[src/rtl/fetch_pkg.sv]
// fetch_pkg: shared constants, FIFO entry type and address helper for the fetch path
package fetch_pkg;
  localparam int ADDR_W = 7;
  localparam int DATA_W = 32;
  localparam int PC_W = 32;
  localparam int WORD_BYTES = 4;
  localparam int DEPTH = 2;
  localparam logic [PC_W-1:0] RESET_PC = '0;
  typedef struct packed {
    logic [DATA_W-1:0] inst;
    logic [PC_W-1:0]   pc;
  } fetch_entry_t;
  // ROM word index of a byte address; upper bits fall away so the ROM wraps
  function automatic logic [ADDR_W-1:0] word_addr(input logic [PC_W-1:0] a);
    return a[ADDR_W+1:2];
  endfunction
endpackage

[src/rtl/fetch_skid_fifo.sv]
// fetch_skid_fifo: 2-entry register FIFO of fetched words, head always registered
module fetch_skid_fifo
  import fetch_pkg::*;
(
  input  logic         clk,
  input  logic         rst,
  input  logic         push,
  input  fetch_entry_t din,
  input  logic         pop,
  input  logic         clear,
  output logic [1:0]   count,
  output fetch_entry_t head
);
  fetch_entry_t e0, e1, e0_n, e1_n;
  logic do_pop;
  logic [1:0] wr;
  assign do_pop = pop && count != 2'd0;
  assign wr = count - {1'b0, do_pop};
  assign head = e0;
  // shift on pop, then write the new word into the first free slot
  always_comb begin
    e0_n = (do_pop && count == 2'd2) ? e1 : e0;
    e1_n = e1;
    if (push && wr == 2'd0) e0_n = din;
    if (push && wr == 2'd1) e1_n = din;
  end
  // storage and occupancy; clear only empties, contents are don't-care afterwards
  always_ff @(posedge clk) begin
    if (rst) begin
      e0 <= '0;
      e1 <= '0;
      count <= '0;
    end else if (clear) begin
      count <= '0;
    end else begin
      e0 <= e0_n;
      e1 <= e1_n;
      count <= count + {1'b0, push && wr != 2'd2} - {1'b0, do_pop};
    end
  end
endmodule

[src/rtl/fetch_controller.sv]
// fetch_controller: PC sequencing, ROM read issue, redirect and buffered decode handoff
module fetch_controller
  import fetch_pkg::*;
(
  input  logic              clka,
  input  logic              rst,
  input  logic              fetch_en,
  input  logic              branch_taken,
  input  logic [PC_W-1:0]   branch_target,
  output logic [ADDR_W-1:0] im_addr,
  input  logic [DATA_W-1:0] im_data,
  output logic              inst_valid,
  input  logic              inst_ready,
  output logic [DATA_W-1:0] inst,
  output logic [PC_W-1:0]   inst_pc
);
  logic [PC_W-1:0] pc, inflight_pc, target;
  logic [ADDR_W-1:0] addr_q;
  logic inflight, pop, issue, push;
  logic [1:0] count;
  logic [2:0] load;
  fetch_entry_t head;
  assign target = branch_target & ~PC_W'(WORD_BYTES - 1);
  assign pop = inst_valid && inst_ready;
  assign load = {1'b0, count} + {2'b0, inflight} - {2'b0, pop};
  assign issue = fetch_en && !rst && (branch_taken || load < 3'(DEPTH));
  assign push = inflight && !branch_taken;
  // ROM address: redirect wins, otherwise the issuing PC, otherwise hold
  always_comb
    im_addr = rst ? word_addr(RESET_PC) : branch_taken ? word_addr(target) : issue ? word_addr(pc) : addr_q;
  // PC, in-flight tag and held address; a redirect squashes the arriving response
  always_ff @(posedge clka) begin
    if (rst) begin
      pc <= RESET_PC;
      inflight <= 1'b0;
      inflight_pc <= '0;
      addr_q <= word_addr(RESET_PC);
    end else begin
      addr_q <= im_addr;
      inflight <= issue;
      if (issue) inflight_pc <= branch_taken ? target : pc;
      if (branch_taken) pc <= target + PC_W'(WORD_BYTES);
      else if (issue) pc <= pc + PC_W'(WORD_BYTES);
    end
  end
  fetch_skid_fifo u_fifo (
    .clk  (clka),
    .rst  (rst),
    .push (push),
    .din  ({im_data, inflight_pc}),
    .pop  (pop),
    .clear(branch_taken),
    .count(count),
    .head (head)
  );
  assign inst_valid = count != 2'd0;
  assign inst = head.inst;
  assign inst_pc = head.pc;
endmodule

[config.mk]
export PLATFORM = asap7
export DESIGN_NAME = fetch_controller
export DESIGN_NICKNAME = d
export VERILOG_FILES = /design/src/rtl/fetch_pkg.sv /design/src/rtl/fetch_skid_fifo.sv /design/src/rtl/fetch_controller.sv
export SDC_FILE = /design/constraint.sdc
export NUM_CORES = 1
export LEC_CHECK = 0
export BUFFER_PORTS_ARGS = -buffer_cell BUFx2_ASAP7_75t_R
export CORE_UTILIZATION = 35
export CORNER = BC
export DETAILED_ROUTE_END_ITERATION = 16
export PLACE_DENSITY = 0.56
export SETUP_SLACK_MARGIN = 2.0
export SLEW_MARGIN = 30
export SYNTH_ARGS = -nofsm -noshare
export SYNTH_HDL_FRONTEND = slang
export SYNTH_SLANG_ARGS = --single-unit
[constraint.sdc]
# times in ps, capacitances in fF
create_clock -name clka -period 380 [get_ports clka]
set_clock_uncertainty 5 [all_clocks]
set_input_delay 38 -clock clka [delete_from_list [all_inputs] [get_ports clka]]
set_output_delay 38 -clock clka [all_outputs]
set_load 10 [all_outputs]
* After elaboration in Yosys (flattened, before gate mapping)
Index checks and enable logic that the tools add are counted.
** Word-level totals
- Bits in registers :: 202
- Output and inout port bits :: 72
** Operators by class
- Reductions and logical operators :: 19
- Add/subtract/negate cells :: 7
- Bitwise logic cells :: 1
- Magnitude comparators :: 1
- Eq/ne operators :: 3
- Mux-type cells :: 8
** Operator list (count)
- $mux 64 :: 2
- $mux 32 :: 3
- $add 32x3->32 const B :: 2
- $mux 7 :: 3
- $logic_and 1x1->1 :: 9
- $reduce_bool 2->1 :: 3
- $reduce_and 2->1 :: 2
- $sub 2x1->2 :: 2
- $add 2x1->3 :: 1
- $lt 3x2->1 const B :: 1
- $sub 3x1->3 :: 1
- $add 2x1->2 :: 1
- $eq 2x1->1 const B :: 1
- $eq 2x2->1 const B :: 1
- $logic_not 1->1 :: 2
- $logic_not 2->1 :: 1
- $ne 2x2->1 const B :: 1
- $reduce_or 2->1 :: 1
- $logic_or 1x1->1 :: 1
- $not 1->1 :: 1

* Longest topological paths before layout
- Word-level depth :: 9
- Mapped depth :: 10
- Mapped depth without buffers :: 7

* Hierarchy
A second synthesis with hierarchy kept.
** Second synthesis, totals
- Cells, all modules :: 1084
- Area, all modules :: 149.503 um^2
** By module, submodules not included
- fetch_skid_fifo :: cells each 595, area an instance 88.632 um^2, sequential area each 37.908 um^2, instances 1
- fetch_controller :: cells each 489, area an instance 60.872 um^2, sequential area each 19.829 um^2, instances 1

* Worst setup path before layout
OpenSTA, ideal clock, no wires.
- Path type :: reg-to-output
- From :: register u_fifo.count[0]
- To :: output im_addr[3]
- Cell stages (with the launch flop) :: 9
- Slack :: 114.9 ps
- Path buffers :: 1
- Arrival time :: 222.1 ps
- Path through :: DFFHQNx1 AO21x1 AO21x1 OAI21x1 INVx2 BUFx3 AND2x2 OR3x1 AOI21x1
** Between the ends
- Longest elaborated chain between the ends :: 9
- Elaborated cells on any way between the ends :: 10
- Those cells by class :: add/sub (2); order compare (1); mux (3); reduce/logical (4)
** Ends and longest elaborated chain
- from (decl) :: line fetch_skid_fifo.sv:11 : output logic [1:0] count,
- from (signal assigned) :: line fetch_skid_fifo.sv:38 : count <= count + {1'b0, push && wr != 2'd2} - {1'b0, do_pop};
- parallel branches: the longest is 2 deep, another holds $add 2x1->3
- $sub 3x1->3 (*) :: line fetch_controller.sv:25 : assign load = {1'b0, count} + {2'b0, inflight} - {2'b0, pop};
- $lt 3x2->1 (*) :: line fetch_controller.sv:26 : assign issue = fetch_en && !rst && (branch_taken || load < 3'(DEPTH));
- $logic_or 1x1->1 (*) :: line fetch_controller.sv:26
- $logic_and 1x1->1 (*) :: line fetch_controller.sv:26
- $mux 7 (*) (3 in a row) :: line fetch_controller.sv:30 : im_addr = rst ? word_addr(RESET_PC) : branch_taken ? word_addr(target) : issue ? word_addr(pc) : addr_q;
- to (decl) :: line fetch_controller.sv:10 : output logic [ADDR_W-1:0] im_addr,
Every way passes the cells marked *.

* Worst setup path in the final report
- From :: register u_fifo.count[0]
- To :: output im_addr[0]
Same word-level chain as after synthesis.

==> results.sh <==
export IMPL_status="completed"
export IMPL_avgViaCountPerCell=7.229
export IMPL_fin_cells=1391
export IMPL_worstPathRequired_ps=337
export IMPL_grt_pass1_vias=9448
export IMPL_cts_tree="built"
export IMPL_hold_viol=0
export IMPL_cap_viol_max_count=0
export IMPL_dp_cells=1284
export IMPL_gp_congestion=0.5326
export IMPL_clk_pin_slew_ps=14
export IMPL_regToRegSetupSlack_ps=105
export IMPL_htreeDepth=4
export IMPL_io_buffers=136
export IMPL_synth_ff_type="DFFHQNx1"
export IMPL_syn_to_final_growth_pct=14.79
export IMPL_worst_r2r_path_depth=7
export IMPL_end_kind="primary output"
export IMPL_overflow=0
export IMPL_syn_area_sq_um=143.4
export IMPL_yosysMostFrequentCell="DFFHQNx1"
export IMPL_drc_errors=0
export IMPL_drt_initial_drc_count=215
export IMPL_syn_avg_cell_area_sq_um=0.1343
export IMPL_yosysTopAreaCell="DFFHQNx1"
export IMPL_postRouteAntennaNets=0
export IMPL_rsz0062_at_grt="false"
export IMPL_ir_worst_vdd_uv=3766
export IMPL_fin_util_pct=40.80
export IMPL_r2r_start="u_fifo.count[0]"
export IMPL_layout_drive_gt1_share_pct=44.73
export IMPL_p_leak_nw=99.83
export IMPL_cts_root_buf="BUFx4"
export IMPL_slew_viol_final=0
export IMPL_worstPathArrival_ps=317
export IMPL_synth_seq_cells=194
export IMPL_crit_type="flip-flop to primary output"
export IMPL_wl_per_cell_microns=2.276
export IMPL_layout_nets=1299
export IMPL_total_power_mw=1.783
export IMPL_fin_ws_ps=20.31
export IMPL_grt_util_all_layers_pct=7.758
export IMPL_dieArea_sq_um=494.8
export IMPL_cts_made_buffers=17
export IMPL_routed_wirelength_microns=3166
export IMPL_yosys_top_cells_area="DFFHQNx1 (39%), OA211x2 (13%), AOI211x1 (9.4%)"
export IMPL_n_fill_cell=1973
export IMPL_n_antenna_cell=0
export IMPL_powerDensity_mw_per_mm2=10830
export IMPL_crit_fanout=13
export IMPL_die_y_microns=22.24
export IMPL_finalSetupViolCount=0
export IMPL_period_needed_ps=359.7
export IMPL_grt_max_degree=112
export IMPL_startpoint_type="flip-flop"
export IMPL_yosys_area_top_type_share_pct=39.44
export IMPL_max_slew_margin_pct=43.27
export IMPL_hold_depth=4
export IMPL_holdCritPathClass="input pin to flip-flop"
export IMPL_fin_crit_sh_pct=94.66
export IMPL_synth_common_cells="DFFHQNx1 (194), OA211x2 (158), NAND2x1 (138)"
export IMPL_rows=74
export IMPL_ys_seq_area_share_pct=39.44
export IMPL_pre_cts_ws_ps=59.59
export IMPL_cts_buffer_depth=2
export IMPL_hold_start="branch_target[6]"
export IMPL_ys_warn_count=1
export IMPL_synthDistinctLibCells=38
export IMPL_clkLatencyLatePin_ps=65
export IMPL_ioPinCount=141
export IMPL_place_hpwl_microns=2078
export IMPL_grt_pass1_wl_microns=4989
export IMPL_worstSetupStartpoint="u_fifo.count[0]"
export IMPL_timing_fmax_mhz=2780
export IMPL_clock_sinks=194
export IMPL_start_util_pct=35.55
export IMPL_synthesis_instances=1068
export IMPL_coreArea_sq_um=403.5
export IMPL_finalSetupTns_ps=0
export IMPL_routed_via_count=10060
export IMPL_async_flop_share_pct=0
export IMPL_worst_slew_pin_slew_ps=181.6
export IMPL_drtPass1Iterations=4
export IMPL_dieWidth_microns=22.24
==> worst max-delay path: stages, from the launching register on <==
cell      delay [ps]
DFFHQNx1          47
AO21x1            30
AO21x1            22
OAI21x1           35
INVx3             25
AND2x2            22
OR3x1             25
AOI21x1           11
BUFx2             31
==> where the power goes <==
part	switching [mW]	leakage [nW]	internal, mW
combinational	0.177	63.2	0.121
sequential	0.0245	31.7	0.811
clock	0.318	4.86	0.332
==> layer usage <==
| layer | routed length [microns] | up-vias | GRT usage [%] |
|---|---|---|---|
| M2 | 1514 | 5533 | 20.01 |
| M7 | 0 | - | 0 |
| M4 | 182 | 100 | 2.192 |
| M6 | 0 | 0 | 0 |
| M3 | 1388 | 392 | 13.89 |
| M5 | 80 | 0 | 1.986 |
| M1 | - | 4031 | - |
==> through the flow <==
step	hold slack (ps)	area (sq um)
detailed placement	35.02	153.3
finish	2.358	164.7
floorplan	34.04	143.5
CTS	0.04184	164.6
global route	0.03313	164.7
global placement	35.21	153.0
==> path summary, 6_finish.rpt <==
| path | end |
|---|---|
| hold reg to reg | u_fifo.head[49] |
| setup / recovery | im_addr[0] |
| hold / removal | addr_q[4] |
| setup reg to reg | inflight_pc[17] |
==> final cells by class <==
class,count,area [sq um],area share (%)
multi-input cells,673,75.07,45.59
flip-flops and latches,194,56.57,34.36
repair buffers,231,17.79,10.80
inverters,111,4.899,2.975
well taps,148,4.316,2.621
clock buffers,22,4.257,2.586
clock inverters,10,1.662,1.009
tie cells,2,0.08748,0.05313
==> cell families (layout without fill, tap and decap cells) <==
kind of cell    after synthesis  in the layout  synth area share (%)
compound gates              342            342                 30.65
simple gates                322            322                 20.62
xor+xnor                      9              9                 1.006
flops                       194            194                 39.44
other cells                   1              2               0.03049
buf+inv                     200            374                 8.254
==> timing repair <==
item,CTS,global route
resized for setup,0,1
hold endpoints to repair,73,0
endpoints found under the setup margin,0,5
setup buffers,0,0
hold buffers,75,0
==> cells in the final DEF, fill, tap and decap left out, types with 10 or more instances in the layout <==
| cell | synthesis | layout |
|---|---|---|
| OR3x1 | 17 | 17 |
| OR2x2 | 50 | 50 |
| BUFx2 | 80 | 211 |
| OAI21x1 | 11 | 11 |
| DFFHQNx1 | 194 | 194 |
| INVx1 | 110 | 109 |
| NAND2x1 | 138 | 137 |
| AO21x1 | 26 | 25 |
| BUFx3 | 4 | 10 |
| AOI211x1 | 77 | 77 |
| OA21x2 | 23 | 23 |
| AND3x1 | 15 | 14 |
| OA211x2 | 158 | 158 |
| AND2x2 | 39 | 39 |
| BUFx10 | 0 | 16 |
| NOR2x1 | 36 | 36 |
| BUFx6f | 2 | 11 |
| AOI21x1 | 24 | 24 |
==> sequential cells by signal, indices dropped and copies added, names as in the netlist <==
register      cells
inflight          1
u_fifo.e1        62
u_fifo.head      62
inflight_pc      30
pc               30
u_fifo.count      2
addr_q            7
No activity file was read; power rests on OpenSTA's default activity.
